[src/rtl/tdm_frame_mixer_pkg.sv]
// Shared types and helpers for the TDM frame mixer: normalisation modes,
// sync FSM states and the reciprocal constant used by averaging.
package tdm_frame_mixer_pkg;

  typedef enum logic [1:0] {
    NORM_SHIFT = 2'd0,
    NORM_AVG   = 2'd1,
    NORM_SAT   = 2'd2,
    NORM_ZERO  = 2'd3
  } norm_mode_e;

  typedef enum logic {
    HUNT = 1'b0,
    LOCK = 1'b1
  } sync_state_e;

  // round(2^frac_w / cnt); only ever evaluated for cnt >= 1
  function automatic int unsigned recip_round(input int unsigned cnt, input int unsigned frac_w);
    return ((32'd1 << frac_w) + (cnt / 32'd2)) / cnt;
  endfunction

endpackage

[src/rtl/tdm_recip_rom.sv]
// Active-voice count to fixed-point reciprocal lookup; zero for an empty frame.
module tdm_recip_rom
  import tdm_frame_mixer_pkg::*;
#(
  parameter int unsigned NUM_VOICES = 4,
  parameter int unsigned VOICE_BITS = 2,
  parameter int unsigned RECIP_W    = 16
) (
  input  logic [VOICE_BITS:0] cnt,
  output logic [RECIP_W:0]    recip_c
);

  always_comb begin
    recip_c = '0;
    for (int unsigned i = 1; i <= NUM_VOICES; i++) begin
      if (cnt == (VOICE_BITS + 1)'(i)) recip_c = (RECIP_W + 1)'(recip_round(i, RECIP_W));
    end
  end

endmodule

[src/rtl/tdm_frame_mixer.sv]
// End-of-pipeline TDM voice mixer: slot-order sync, per-frame accumulation and a
// two-stage normalise/saturate output with a one-cycle valid strobe.
module tdm_frame_mixer
  import tdm_frame_mixer_pkg::*;
#(
  parameter int unsigned D_W        = 16,
  parameter int unsigned NUM_VOICES = 4,
  parameter int unsigned VOICE_BITS = 2,
  parameter int unsigned RECIP_W    = 16
) (
  input  logic                        sys_clk,
  input  logic                        sys_rst_n,
  input  logic                        tdm_valid,
  input  logic [VOICE_BITS-1:0]       tdm_chan_num,
  input  logic                        tdm_chan_en,
  input  logic signed [D_W-1:0]       tdm_data_in,
  input  logic [1:0]                  norm_mode,
  output logic signed [D_W-1:0]       mix_out,
  output logic                        mix_valid,
  output logic [VOICE_BITS:0]         active_count,
  output logic                        frame_err
);

  localparam int unsigned ACC_W  = D_W + VOICE_BITS;
  localparam int unsigned CNT_W  = VOICE_BITS + 1;
  localparam int unsigned PROD_W = ACC_W + RECIP_W + 2;
  localparam logic [VOICE_BITS-1:0] LAST_CH = VOICE_BITS'(NUM_VOICES - 1);
  localparam logic signed [PROD_W-1:0] ROUND_K = PROD_W'(1) << (RECIP_W - 1);
  localparam logic signed [PROD_W-1:0] SAT_MAX = {{(PROD_W-D_W+1){1'b0}}, {(D_W-1){1'b1}}};
  localparam logic signed [PROD_W-1:0] SAT_MIN = {{(PROD_W-D_W+1){1'b1}}, {(D_W-1){1'b0}}};

  sync_state_e               state, state_nxt;
  logic [VOICE_BITS-1:0]     expected;
  logic signed [ACC_W-1:0]   acc, contrib_c, sum_c;
  logic [CNT_W-1:0]          cnt, cnt_sum_c;
  logic                      in_order_c, is_first_c;
  logic                      take_c, load_c, done_c, err_c;

  logic                      fin_valid;
  logic signed [ACC_W-1:0]   fin_sum;
  logic [CNT_W-1:0]          fin_cnt;
  norm_mode_e                fin_mode;

  logic [RECIP_W:0]          recip_c;
  logic signed [PROD_W-1:0]  prod_c, avg_c;
  logic signed [D_W-1:0]     norm_c;

  function automatic logic signed [D_W-1:0] sat_d(input logic signed [PROD_W-1:0] v);
    if (v > SAT_MAX) return SAT_MAX[D_W-1:0];
    if (v < SAT_MIN) return SAT_MIN[D_W-1:0];
    return v[D_W-1:0];
  endfunction

  assign in_order_c = (tdm_chan_num == expected);
  assign is_first_c = (tdm_chan_num == '0);

  always_ff @(posedge sys_clk or negedge sys_rst_n) begin
    if (!sys_rst_n) state <= HUNT;
    else            state <= state_nxt;
  end

  // A chan-0 sample always (re)starts a frame; any other out-of-order slot drops sync
  always_comb begin
    state_nxt = state;
    case (state)
      HUNT: if (tdm_valid && is_first_c) state_nxt = LOCK;
      LOCK: if (tdm_valid && !in_order_c && !is_first_c) state_nxt = HUNT;
    endcase
  end

  always_comb begin
    take_c = 1'b0;
    err_c  = 1'b0;
    load_c = 1'b0;
    done_c = 1'b0;
    case (state)
      HUNT: take_c = tdm_valid && is_first_c;
      LOCK: begin
        take_c = tdm_valid && (in_order_c || is_first_c);
        err_c  = tdm_valid && !in_order_c;
      end
    endcase
    load_c = take_c && is_first_c;
    done_c = take_c && (tdm_chan_num == LAST_CH);
  end

  always_comb begin
    contrib_c = tdm_chan_en ? ACC_W'(tdm_data_in) : '0;
    sum_c     = load_c ? contrib_c : acc + contrib_c;
    cnt_sum_c = (load_c ? '0 : cnt) + CNT_W'(tdm_chan_en);
  end

  always_ff @(posedge sys_clk or negedge sys_rst_n) begin
    if (!sys_rst_n) begin
      acc      <= '0;
      cnt      <= '0;
      expected <= '0;
    end else if (take_c) begin
      acc      <= sum_c;
      cnt      <= cnt_sum_c;
      expected <= (tdm_chan_num == LAST_CH) ? '0 : tdm_chan_num + VOICE_BITS'(1);
    end
  end

  // Completed frame handed to the normalise stage together with its mode
  always_ff @(posedge sys_clk or negedge sys_rst_n) begin
    if (!sys_rst_n) begin
      fin_valid <= 1'b0;
      fin_sum   <= '0;
      fin_cnt   <= '0;
      fin_mode  <= NORM_SHIFT;
      frame_err <= 1'b0;
    end else begin
      fin_valid <= done_c;
      frame_err <= err_c;
      if (done_c) begin
        fin_sum  <= sum_c;
        fin_cnt  <= cnt_sum_c;
        fin_mode <= norm_mode_e'(norm_mode);
      end
    end
  end

  tdm_recip_rom #(
    .NUM_VOICES (NUM_VOICES),
    .VOICE_BITS (VOICE_BITS),
    .RECIP_W    (RECIP_W)
  ) u_recip_rom (
    .cnt     (fin_cnt),
    .recip_c (recip_c)
  );

  always_comb begin
    prod_c = PROD_W'(fin_sum) * $signed(PROD_W'(recip_c));
    avg_c  = (prod_c + ROUND_K) >>> RECIP_W;
    norm_c = '0;
    case (fin_mode)
      NORM_SHIFT: norm_c = D_W'(fin_sum >>> VOICE_BITS);
      NORM_AVG:   if (fin_cnt != '0) norm_c = sat_d(avg_c);
      NORM_SAT:   norm_c = sat_d(PROD_W'(fin_sum));
      default:    norm_c = '0;
    endcase
  end

  always_ff @(posedge sys_clk or negedge sys_rst_n) begin
    if (!sys_rst_n) begin
      mix_out      <= '0;
      mix_valid    <= 1'b0;
      active_count <= '0;
    end else begin
      mix_valid <= fin_valid;
      if (fin_valid) begin
        mix_out      <= norm_c;
        active_count <= fin_cnt;
      end
    end
  end

endmodule
[config.mk]
export PLATFORM = asap7
export DESIGN_NAME = tdm_frame_mixer
export DESIGN_NICKNAME = d
export VERILOG_FILES = /design/src/rtl/tdm_frame_mixer_pkg.sv /design/src/rtl/tdm_recip_rom.sv /design/src/rtl/tdm_frame_mixer.sv
export SDC_FILE = /design/constraint.sdc
export NUM_CORES = 1
export LEC_CHECK = 0
export BUFFER_PORTS_ARGS = -buffer_cell BUFx2_ASAP7_75t_R
export CORE_AREA = 1 1 14.4 27.9
export CORNER = TC
export CTS_CLUSTER_DIAMETER = 10
export DETAILED_ROUTE_END_ITERATION = 6
export DIE_AREA = 0 0 15.4 28.9
export PLACE_DENSITY_LB_ADDON = 0.25
export SYNTH_ARGS = -nofsm -noshare
export SYNTH_HDL_FRONTEND = slang
export SYNTH_SLANG_ARGS = --single-unit
export TNS_END_PERCENT = 50
[constraint.sdc]
# times in ps, capacitances in fF
create_clock -name sys_clk -period 2260 [get_ports sys_clk]
set_input_delay 226 -clock sys_clk [delete_from_list [all_inputs] [get_ports sys_clk]]
set_output_delay 226 -clock sys_clk [all_outputs]
set_load 2 [all_outputs]
### Word-level counts from Yosys, hierarchy flattened

Index checks and enable logic that the tools add are counted.

* bits of input ports: 24
* output and inout bits: 21
* register bits after elaboration: 69
* word-level logic and storage cells: 77

* mux-type cells: 35
* $lt $le $gt $ge: 4
* $mul: 1
* eq/ne operators: 8
* bitwise operators: 1
* reductions and logical operators: 12
* add/subtract/negate cells: 4

Operator list (number)
* 16-bit two-way mux: 9
* 17-bit two-way mux: 4
* 16-bit one-hot mux with 3 select lines: 1
* 36-bit by 17-bit adder with 36-bit output (second input constant): 1
* 18-bit by 18-bit multiplier with 36-bit output: 1
* 18-bit two-way mux: 2
* 20-bit by 16-bit greater-than comparator with 1-bit output (second input constant): 1
* 20-bit by 16-bit less-than comparator with 1-bit output (second input constant): 1
* 18-bit adder: 1
* 18-bit by 16-bit greater-than comparator with 1-bit output (second input constant): 1
* 18-bit by 16-bit less-than comparator with 1-bit output (second input constant): 1
* 1-bit two-way mux: 15
* 3-bit by 2-bit == test with 1-bit output (second input constant): 2
* 1-bit logical AND: 6
* 2-bit == test (second input constant): 2
* 2-bit zero test: 2
* 1-bit one-hot mux with 2 select lines: 2
* 3-bit by 1-bit adder with 3-bit output: 1
* 3-bit by 1-bit == test with 1-bit output (second input constant): 1
* 3-bit == test (second input constant): 1
* 3-bit two-way mux: 1
* 3-bit nonzero test: 1
* 2-bit by 1-bit adder with 2-bit output (second input constant): 1
* 2-bit by 1-bit == test with 1-bit output (second input constant): 1
* other kinds (5): 6

### Depth between registers and ports, before layout

Gate-level depths: netlist of the first run.

* word-level depth: 18
* gate-level depth with buffers: 30
* gate-level depth less buffers: 26

### Hierarchy

Synthesis of the first run repeated with hierarchy kept, for this count alone.

* cells, all modules: 2249
* area total of the unflattened synthesis: 251.140 um2

By module, submodules not included
* tdm_frame_mixer: times used 1, cells each 2227, sequential area each 26.157 um2, area an instance 249.362 um2
* tdm_recip_rom: times used 1, cells each 22, sequential area each 0.000 um2, area an instance 1.779 um2

### Worst setup path before layout of the first run

OpenSTA, ideal clock, no wires.

* kind: flip-flop to flip-flop
* from: register fin_cnt[2]
* to: register mix_out[10]
* cell stages (with the launch flop): 31
* setup slack: 1204.1 ps
* buffers on the path: 4
* arrival time: 1028.1 ps
* setup time: 27.7 ps
* required time: 2232.3 ps
* period minus slack after synthesis: 1055.9 ps
* path through: DFFASRHQNx1 -> BUFx2 -> INVx1 -> OR3x1 -> BUFx2 -> BUFx2 -> OR3x1 -> INVx1 -> FAx1 -> INVx1 -> FAx1 -> INVx1 -> FAx1 -> INVx1 -> FAx1 -> INVx1 -> FAx1 -> XOR2x2 -> AND2x2 -> INVx1 -> OA21x2 -> OA21x2 -> OA211x2 -> INVx1 -> AO31x2 -> AND2x2 -> AOI221x1 -> AO21x1 -> BUFx2 -> AO21x1 -> AOI22x1

* longest elaborated chain between the ends: 16
* elaborated cells between the ends (all ways): 25
* classes of those cells: add/sub: 1; mul: 1; order compare: 2; eq/ne: 4; mux: 16; reduce/logical: 1

Ends and longest elaborated chain
* start: declaration: line tdm_frame_mixer.sv:41 `logic [CNT_W-1:0] fin_cnt;`
* start signal: assignment: line tdm_frame_mixer.sv:118 `fin_cnt <= cnt_sum_c;`
* 3-bit by 1-bit == test with 1-bit output: line tdm_recip_rom.sv:16 `if (cnt == (VOICE_BITS + 1)'(i)) recip_c = (RECIP_W + 1)'(recip_round(i, RECIP_W));`
* 17-bit two-way mux (4 in a row): line tdm_recip_rom.sv:16
* 18-bit by 18-bit multiplier with 36-bit output: line tdm_frame_mixer.sv:134 `prod_c = PROD_W'(fin_sum) * $signed(PROD_W'(recip_c));`
* 36-bit by 17-bit adder with 36-bit output: line tdm_frame_mixer.sv:135 `avg_c = (prod_c + ROUND_K) >>> RECIP_W;`
* 20-bit by 16-bit less-than comparator with 1-bit output: line tdm_frame_mixer.sv:50 `if (v < SAT_MIN) return SAT_MIN[D_W-1:0];`
* 1-bit two-way mux (2 in a row): line tdm_frame_mixer.sv:50
* 1-bit two-way mux: line tdm_frame_mixer.sv:139 `NORM_AVG: if (fin_cnt != '0) norm_c = sat_d(avg_c);`
* 1-bit two-way mux: line tdm_frame_mixer.sv:137 `case (fin_mode)`
* 16-bit two-way mux: line tdm_frame_mixer.sv:51 `return v[D_W-1:0];`
* 16-bit two-way mux: line tdm_frame_mixer.sv:50
* 16-bit two-way mux *: line tdm_frame_mixer.sv:139
* 16-bit one-hot mux with 3 select lines *: line tdm_frame_mixer.sv:137
* end signal: assignment: line tdm_frame_mixer.sv:153 `mix_out <= norm_c;`
* end: declaration: line tdm_frame_mixer.sv:18 `output logic signed [D_W-1:0] mix_out,`

Mark *: on every way between the ends. The rest lies on a longest branch, timed or not. The select of a mux whose other input is x is not followed.
A chain may end at the register's enable or synchronous reset.

### Worst setup path in the final report of the first run

* from: register fin_cnt[2]
* to: register mix_out[12]

The elaborated chain is that of the path after synthesis.

==> results.cfg, run 1 <==
[floorplan]
num_io_pins = 45
die_h_um = 28.9
core_area_um2 = 357
start_util_pct = 47.5
std_cell_rows = 99
die-area_um2 = 445
die_w_um = 15.4

[placed_design]
gp_congestion = 0.618
portBuffers = 44
dp_cells = 1661
pre_cts_ws_ps = 1043
hpwl_mm = 3.08

[global_routing]
overflow = 0
track_usage_pct = 10.4
grt_pass1_wl_mm = 6.00
grt_max_degree = 53
grt_pass1_vias = 11500

[logic_synthesis]
syn_avg_cell_area_um2 = 0.118
yosysWarningCount = 1
synthCells = 1437
synth_area_um2 = 169
synthArstFlopShare_pct = 100
ys_top_cells_by_area = DFFASRHQNx1 15%, FAx1 11%, XNOR2x2 9.7%
ys_ff_latch = 69
synth_ff_type = DFFASRHQNx1
ys_types = 46
synth_top_area_cell = DFFASRHQNx1
ys_seq_area_share_pct = 15.4
synth_top_area_share_pct = 15.4

[power_and_ir_drop]
power_leakage_nw = 150
finalPower_mw = 0.501
powerDensity_mw_per_mm2 = 2830
sequentialPowerShare_pct = 19.0
swShare_pct = 48.1
clock_power_share_pct = 6.6
switchingPower_mw = 0.241
combPwrFrac_pct = 74.4
vdd_ir_drop_max_mv = 0.722
p_int_mw = 0.260

[clock_tree]
clk_pin_slew_ps = 17
root_buffer = BUFx8
postCtsSetupBuffers = 0
cts_buffers = 9
ctsHoldBuffers = 0
insertion_delay_ps = 57
cts_tree = done
clock_sinks = 69
cts.htree.levels = 3
clk_path_buf_depth = 2
postCtsResizedCells = 0

[routing]
ant_nets = 0
drtIter0Drc = 291
m2_length_mm = 1.34
viasPerCell = 7.43
wire_per_inst_um = 2.30
route.m3.wl_mm = 2.17
drc_errors = 0
wl_m4_um = 258
num_vias = 12500
routed_wl_mm = 3.86
first_pass_iters = 4

[timing]
slew_violations = 0
worst-slew-pin-transition_ps = 223
period_share_pct = 54.3
max_clock_freq_ghz = 0.815
worst_slack_ps = 1033
period_minus_slack_ps = 1227
fin_worst_skew_ps = 4.80
tns_ps = 0
finalHoldViolCount = 0
setup_viol = 0
rsz0062_at_grt = no
max_slew_margin_pct = 30.2

[finish]
instances_no_fill = 1677
layout.nets = 1589
final_cell_mix = 223 x INVx1, 109 x AO21x1, 102 x XNOR2x2
syn2layout_area_growth_pct = 4.46
diodes = 0
fillerInstances = 1930
drive_gt1_share_pct = 35.6
layout_commonest_cell = INVx1

[hold_path]
hp-class = reg -> reg
worstHoldPathCells = 1

[worst_setup_path]
arrival_ps = 1261
cp-end-kind = flop
crit_required_ps = 2294
cp-start-kind = flop
cp_common_cell = INVx1
crit_slowest_cell = DFFASRHQNx1
critPathMaxStageDelay_ps = 132
r2r_cells = 26
path_class = reg -> reg
path_max_fanout = 24

[status]
status = finished clean

[run]
drv_cap = 0
-- flip-flops by register name (all words and copies together), names as in the netlist --
signal / flops
acc: 18
active_count: 3
cnt: 3
expected: 2
fin_cnt: 3
fin_mode: 2
fin_sum: 18
fin_valid: 1
frame_err: 1
mix_out: 16
mix_valid: 1
state: 1
-- cell type report --
class                   instances  area (um2)  area share [%]
repair buffers                 49        3.65            2.06
clock buffers                  12        2.03            1.15
inverters                     223        9.75            5.51
tie cells                      69        3.02            1.71
multi-input cells            1053         126            71.3
clock inverters                 4       0.365           0.206
flip-flops and latches         69        26.2            14.8
well taps                     198        5.77            3.26
-- power groups by stage --
| stage | sequential (mW) | combinational, mW | clock, mW |
|---|---|---|---|
| 6_report | 0.0953 | 0.373 | 0.0331 |
| 5_1_grt | 0.0964 | 0.388 | 0.0346 |
| 4_1_cts | 0.0943 | 0.372 | 0.0333 |
| 3_5_place_dp | 0.0953 | 0.371 | 0 |
| 3_3_place_gp | 0.0946 | 0.369 | 0 |
| 2_1_floorplan | 0.0680 | 0.361 | 0 |
-- final timing paths --
kind | startpoint | endpoint | slack, ps
min in group asynchronous | sys_rst_n | mix_out[10] | 178
max in group asynchronous | sys_rst_n | fin_sum[7] | 1958
setup reg to reg | fin_cnt[2] | mix_out[12] | 1033
hold reg to reg | mix_out[12] | mix_out[12] | 57
setup / recovery | fin_cnt[2] | mix_out[12] | 1033
hold / removal | mix_out[12] | mix_out[12] | 57
-- cells by family after synthesis --
group           synth area share (%)
compound gates                  21.4
xor+xnor                        15.8
fa+ha+maj                       14.4
buf+inv                         10.0
flops                           15.4
other cells                   0.0258
simple gates                    22.9
-- through the flow --
stage / utilization, % / cell area [um2] / hold WS, ps
6_report: 49.6 / 177 / 57.2
5_1_grt: 49.6 / 177 / 58.7
4_1_cts: 49.6 / 177 / 57.0
3_5_place_dp: 49.0 / 175 / 57.4
3_3_place_gp: 49.0 / 175 / 56.9
2_1_floorplan: - / 172 / 55.2
-- critical path, delay by kind of cell (launching register included) --
kind,cells,cell delay (ps)
compound gates,8,306
xor+xnor,1,64
fa+ha+maj,5,293
buf+inv,7,177
flops,1,132
simple gates,5,223
-- per-layer routing --
| layer | track usage (%) | share of wire (%) | vias up |
|---|---|---|---|
| M1 | - | - | 4509 |
| M5 | 2.15 | 2.3 | 0 |
| M3 | 24.3 | 56 | 656 |
| M6 | 0 | 0 | 0 |
| M7 | 0 | 0 | - |
| M4 | 1.16 | 6.7 | 68 |
| M2 | 22.5 | 35 | 7226 |
-- synthesized netlist by cell type, types with 6 or more instances --
cell and count:
NOR2x1 60, BUFx6f 7, XNOR2x2 102, DFFASRHQNx1 69, NAND3x1 7, AO21x1 109
AND4x1 15, MAJx2 44, AND2x2 78, OA222x2 12, OA211x2 37, OR3x1 62
AOI21x1 17, OR2x2 47, AND3x1 61, AO32x1 8, OR4x1 6, NAND2x1 88
INVx1 223, OAI21x1 21, FAx1 91, OA21x2 66, BUFx2 80, AOI22x1 17
XOR2x2 58
No activity file was read; power rests on OpenSTA's default activity.
==> run 2: changes to the inputs <==
==> constraint.sdc (replaced) <==
# times in ps, capacitances in fF
create_clock -name sys_clk -period 1201 [get_ports sys_clk]
set_input_delay 120.1 -clock sys_clk [delete_from_list [all_inputs] [get_ports sys_clk]]
set_output_delay 120.1 -clock sys_clk [all_outputs]
set_load 2 [all_outputs]
==> run 2 against run 1 <==
Against the previous run: via count fell by 0.65%; utilization grew 0.37 points; maximum frequency grew 10%; combinational power grew 95%; global-route usage hardly changed.
==> results.cfg, run 2 (same netlist as run 1, synthesis figures left out) <==
[routing]
m2_length_mm = 1.28
wl_m4_um = 266
drtIter0Drc = 263
drc_errors = 0
route.m3.wl_mm = 2.19
first_pass_iters = 4
ant_nets = 0
wire_per_inst_um = 2.28
routed_wl_mm = 3.86
num_vias = 12400
viasPerCell = 7.32

[clock_tree]
cts.htree.levels = 3
insertion_delay_ps = 57
clk_pin_slew_ps = 16
ctsHoldBuffers = 0
cts_buffers = 9
postCtsSetupBuffers = 0
root_buffer = BUFx8
clk_path_buf_depth = 2
cts_tree = done
postCtsResizedCells = 0
clock_sinks = 69

[floorplan]
std_cell_rows = 99
core_area_um2 = 357
die_w_um = 15.4
num_io_pins = 45
die-area_um2 = 445
die_h_um = 28.9
start_util_pct = 47.5

[timing]
fin_worst_skew_ps = 4.48
finalHoldViolCount = 0
max_clock_freq_ghz = 0.898
slew_violations = 0
tns_ps = 0
period_minus_slack_ps = 1114
rsz0062_at_grt = no
period_share_pct = 92.8
worst-slew-pin-transition_ps = 217
holdWs_ps = 56.6
setup_viol = 0
max_slew_margin_pct = 32.3

[worst_setup_path]
path_max_fanout = 15
reg2reg_slack_ps = 87
crit_slowest_cell = DFFASRHQNx1
path_class = reg -> reg
cp-end-kind = flop
r2r-end = mix_out[14]
crit_required_ps = 1241
cp_common_cell = FAx1
rr_startpoint = fin_cnt[0]
arrival_ps = 1154
cp-start-kind = flop
critPathMaxStageDelay_ps = 91
cp_top_family = adder cells
r2r_cells = 25
crit_buf_inv = 4

[placed_design]
hpwl_mm = 3.10
gp_congestion = 0.621
portBuffers = 44

[finish]
layout.nets = 1604
reg_top3 = acc (18), fin_sum (18), mix_out (16)
syn2layout_area_growth_pct = 5.23
drive_gt1_share_pct = 36.2
layout_commonest_cell = INVx1
final_cell_mix = 223 x INVx1, 109 x AO21x1, 102 x XNOR2x2
diodes = 0
fillerInstances = 1934

[global_routing]
track_usage_pct = 10.4
grt_pass1_vias = 11500
grt_pass1_wl_mm = 5.98
overflow = 0
grt_max_degree = 55

[status]
status = finished clean

[power_and_ir_drop]
vdd_ir_drop_max_mv = 1.20
power_leakage_nw = 152
powerDensity_mw_per_mm2 = 5310

[hold_path]
worstHoldPathCells = 1
hold_start = mix_out[2]
min_to = mix_out[2]
hp-class = reg -> reg

[run]
drv_cap = 0
## run 2: cell count changes in the layout (fill, tap and decap cells not counted), sizes merged
| cell | delta |
|---|---|
| BUF | +15 |
## run 2: worst max-delay path by stage
| stage | from | to | slack (ps) | cells after the start |
|---|---|---|---|---|
| global placement | fin_cnt[0] | mix_out[14] | 107 | 25 |
| detailed placement | fin_cnt[0] | mix_out[14] | 97 | 25 |
| global route | fin_cnt[0] | mix_out[14] | 43 | 25 |
| CTS | fin_cnt[0] | mix_out[14] | 92 | 25 |
| finish | fin_cnt[0] | mix_out[14] | 87 | 25 |
| floorplan | fin_cnt[2] | mix_out[10] | 145 | 30 |
## run 2: metrics by stage
stage / instances / total power [mW] / area [um2] / utilization [%] / worst slack [ps]
6_report: 1692 / 0.948 / 178 / 50.0 / 86.9
5_1_grt: 1692 / 0.984 / 178 / 50.0 / 42.9
4_1_cts: 1692 / 0.949 / 178 / 50.0 / 91.8
3_5_place_dp: 1676 / 0.884 / 176 / 49.3 / 97.5
3_3_place_gp: 1676 / 0.880 / 176 / 49.3 / 107
2_1_floorplan: 1505 / 0.808 / 172 / - / 145
## run 2: worst reg2reg max path: cells and delay by family (launching register included)
kind	cells	stage delay [ps]
and+or+nand+nor	8	347
adders and majority gates	7	355
AOI/OAI and AO/OA	5	138
xor gates and xnor gates	1	59
buffers and inverters	4	110
DFF	1	91
## run 2: power by group
part | internal, mW | total [mW] | switching, mW
logic | 0.356 | 0.729 | 0.373
clock network | 0.0342 | 0.0620 | 0.0278
registers | 0.104 | 0.157 | 0.0522
total | 0.495 | 0.948 | 0.453
## run 2: final cells by class
class	instances	area, um2	area share [%]
Timing Repair Buffer	64	4.96	2.78
Tie cell	69	3.02	1.69
Multi-Input combinational cell	1053	126	70.8
Tap cell	198	5.77	3.24
Sequential cell	69	26.2	14.7
Clock buffer	12	2.03	1.14
Inverter	223	9.75	5.47
Clock inverter	4	0.365	0.204
## run 2: metal layers
metal | part of all wire [%] | up-vias | track usage (%)
M3 | 57 | 617 | 24.2
M2 | 33 | 7145 | 21.7
M4 | 6.9 | 71 | 1.31
M7 | 0.16 | - | 0.164
M6 | 0 | 2 | 0
M1 | - | 4539 | -
M5 | 3.0 | 4 | 2.74
==> run 3: changes to the inputs <==
--- a/config.mk
+++ b/config.mk
@@ -6,11 +6,11 @@
 export NUM_CORES = 1
 export LEC_CHECK = 0
 export BUFFER_PORTS_ARGS = -buffer_cell BUFx2_ASAP7_75t_R
-export CORE_AREA = 1 1 14.4 27.9
+export CORE_AREA = 1 1 14.2 27.4
 export CORNER = TC
 export CTS_CLUSTER_DIAMETER = 10
 export DETAILED_ROUTE_END_ITERATION = 6
-export DIE_AREA = 0 0 15.4 28.9
+export DIE_AREA = 0 0 15.2 28.4
 export PLACE_DENSITY_LB_ADDON = 0.25
 export SYNTH_ARGS = -nofsm -noshare
 export SYNTH_HDL_FRONTEND = slang
==> run 3 against run 2 <==
Against the previous run: critical path depth increased by 1; register-to-register slack improved by 10 ps; clock power increased by 2%; setup slack improved by 10 ps; total power increased by 0.93%; sequential power decreased by 4%; non-clock buffer count increased by 4; critical path type unchanged.
==> results.cfg, run 3 (same netlist as run 1, synthesis figures left out) <==
[timing]
period_share_pct = 91.9
setup_viol = 0
worst_slack_ps = 97.2
tns_ps = 0
period_minus_slack_ps = 1104
finalHoldViolCount = 0
max_clock_freq_ghz = 0.906
slew_violations = 0
fin_worst_skew_ps = 5.51
max_slew_margin_pct = 22.5
worst-slew-pin-transition_ps = 248
rsz0062_at_grt = no

[placed_design]
gp_congestion = 0.654
pre_cts_ws_ps = 102
portBuffers = 44
hpwl_mm = 3.31

[worst_setup_path]
crit_buf_inv = 7
cp-startpoint = fin_cnt[0]
path_max_fanout = 25
reg2reg_slack_ps = 97
cp_common_cell = INVx1
cp-end-kind = flop
cp_num_cells = 26
path_class = reg -> reg
crit_end = mix_out[14]
rr_startpoint = fin_cnt[0]
arrival_ps = 1141
crit_required_ps = 1238
r2r_cells = 26
critPathMaxStageDelay_ps = 95
r2r-end = mix_out[14]
crit_slowest_cell = FAx1
cp-start-kind = flop
cp_top_family = adder cells

[global_routing]
grt_pass1_vias = 11700
grt_pass1_wl_mm = 6.06
overflow = 0
grt_max_degree = 70
track_usage_pct = 11.2

[finish]
fillerInstances = 1914
layout.nets = 1608
final_cell_mix = 223 x INVx1, 109 x AO21x1, 102 x XNOR2x2
syn2layout_area_growth_pct = 5.41
layout_commonest_cell = INVx1
drive_gt1_share_pct = 36.4
post-route-util_pct = 52.0
reg_top3 = acc (18), fin_sum (18), mix_out (16)
diodes = 0

[clock_tree]
clock_sinks = 69
insertion_delay_ps = 58
cts_tree = done
postCtsSetupBuffers = 0
clk_pin_slew_ps = 16
cts.htree.levels = 3
root_buffer = BUFx8
ctsHoldBuffers = 0
cts_buffers = 9
clk_path_buf_depth = 2
postCtsResizedCells = 0

[routing]
first_pass_iters = 4
viasPerCell = 7.08
routed_wl_mm = 3.90
ant_nets = 0
m2_length_mm = 1.10
wire_per_inst_um = 2.30
wl_m4_um = 193
route.m3.wl_mm = 2.36
drtIter0Drc = 306
drc_errors = 0
num_vias = 12000

[floorplan]
die-area_um2 = 432
die_w_um = 15.2
die_h_um = 28.4
core_area_um2 = 344
start_util_pct = 49.3
std_cell_rows = 97
num_io_pins = 45

[power_and_ir_drop]
power_leakage_nw = 152
vdd_ir_drop_max_mv = 1.21
powerDensity_mw_per_mm2 = 5350
finalPower_mw = 0.956

[hold_path]
hp-class = reg -> reg

[run]
drv_cap = 0

[status]
status = finished clean
[run 3: cell types whose count changed in the layout (fill, tap and decap cells not counted), sizes merged]
cell  previous run  this run
BUF             76        80
[run 3: how the worst min path moves through the flow]
stage / startpoint / to / slack (ps) / cells after the start
6_report: mix_out[5] / mix_out[5] / 57 / 1
5_1_grt: mix_out[3] / mix_out[3] / 58 / 1
2_1_floorplan: mix_out[10] / mix_out[10] / 55 / 1
3_5_place_dp: mix_out[12] / mix_out[12] / 57 / 1
4_1_cts: mix_out[12] / mix_out[12] / 57 / 1
3_3_place_gp: mix_out[12] / mix_out[12] / 57 / 1
[run 3: through the flow]
stage	cells	hold slack, ps	instance area [um2]
6_report	1692	56.6	179
5_1_grt	1692	57.7	179
4_1_cts	1692	57.0	179
3_5_place_dp	1676	57.4	176
3_3_place_gp	1676	57.0	176
2_1_floorplan	1505	55.2	172
[run 3: per-layer routing]
metal	vias to the layer above	GRT usage [%]	share of wire (%)
M7	-	0	0
M6	2	0	0
M5	2	5.11	6.4
M4	102	1.43	4.9
M3	519	27.9	61
M2	6796	18.9	28
M1	4550	-	-
[run 3: final cells by class]
| type | count | area, um2 | share of cell area [%] |
|---|---|---|---|
| clock buffer | 12 | 2.10 | 1.18 |
| clock inverter | 4 | 0.365 | 0.204 |
| inverter | 223 | 9.75 | 5.46 |
| multi-input combinational | 1053 | 126 | 70.7 |
| sequential | 69 | 26.2 | 14.6 |
| tap | 194 | 5.66 | 3.17 |
| tie | 69 | 3.02 | 1.69 |
| timing repair buffer | 68 | 5.31 | 2.97 |
[run 3: worst reg2reg max path, stage by stage (launching register included)]
cell         delay [ps]
DFFASRHQNx1          92
INVx1                46
AND3x1               66
BUFx3                59
NAND2x1              32
INVx1                25
FAx1                 44
INVx1                20
FAx1                 45
INVx1                19
FAx1                 43
INVx1                20
FAx1                 42
INVx1                22
FAx1                 95
MAJx2                50
OA21x2               28
MAJx2                29
MAJx2                28
OA21x2               25
OR2x2                23
OA21x2               21
OA211x2              42
OR5x1                75
NAND2x1              34
AND4x1               34
OA21x2               22
[run 3: power by group]
group / leakage [nW] / switching (mW) / internal [mW]
sequential: 12.1 / 0.0466 / 0.104
combinational: 137 / 0.385 / 0.357
clock: 3.30 / 0.0280 / 0.0354
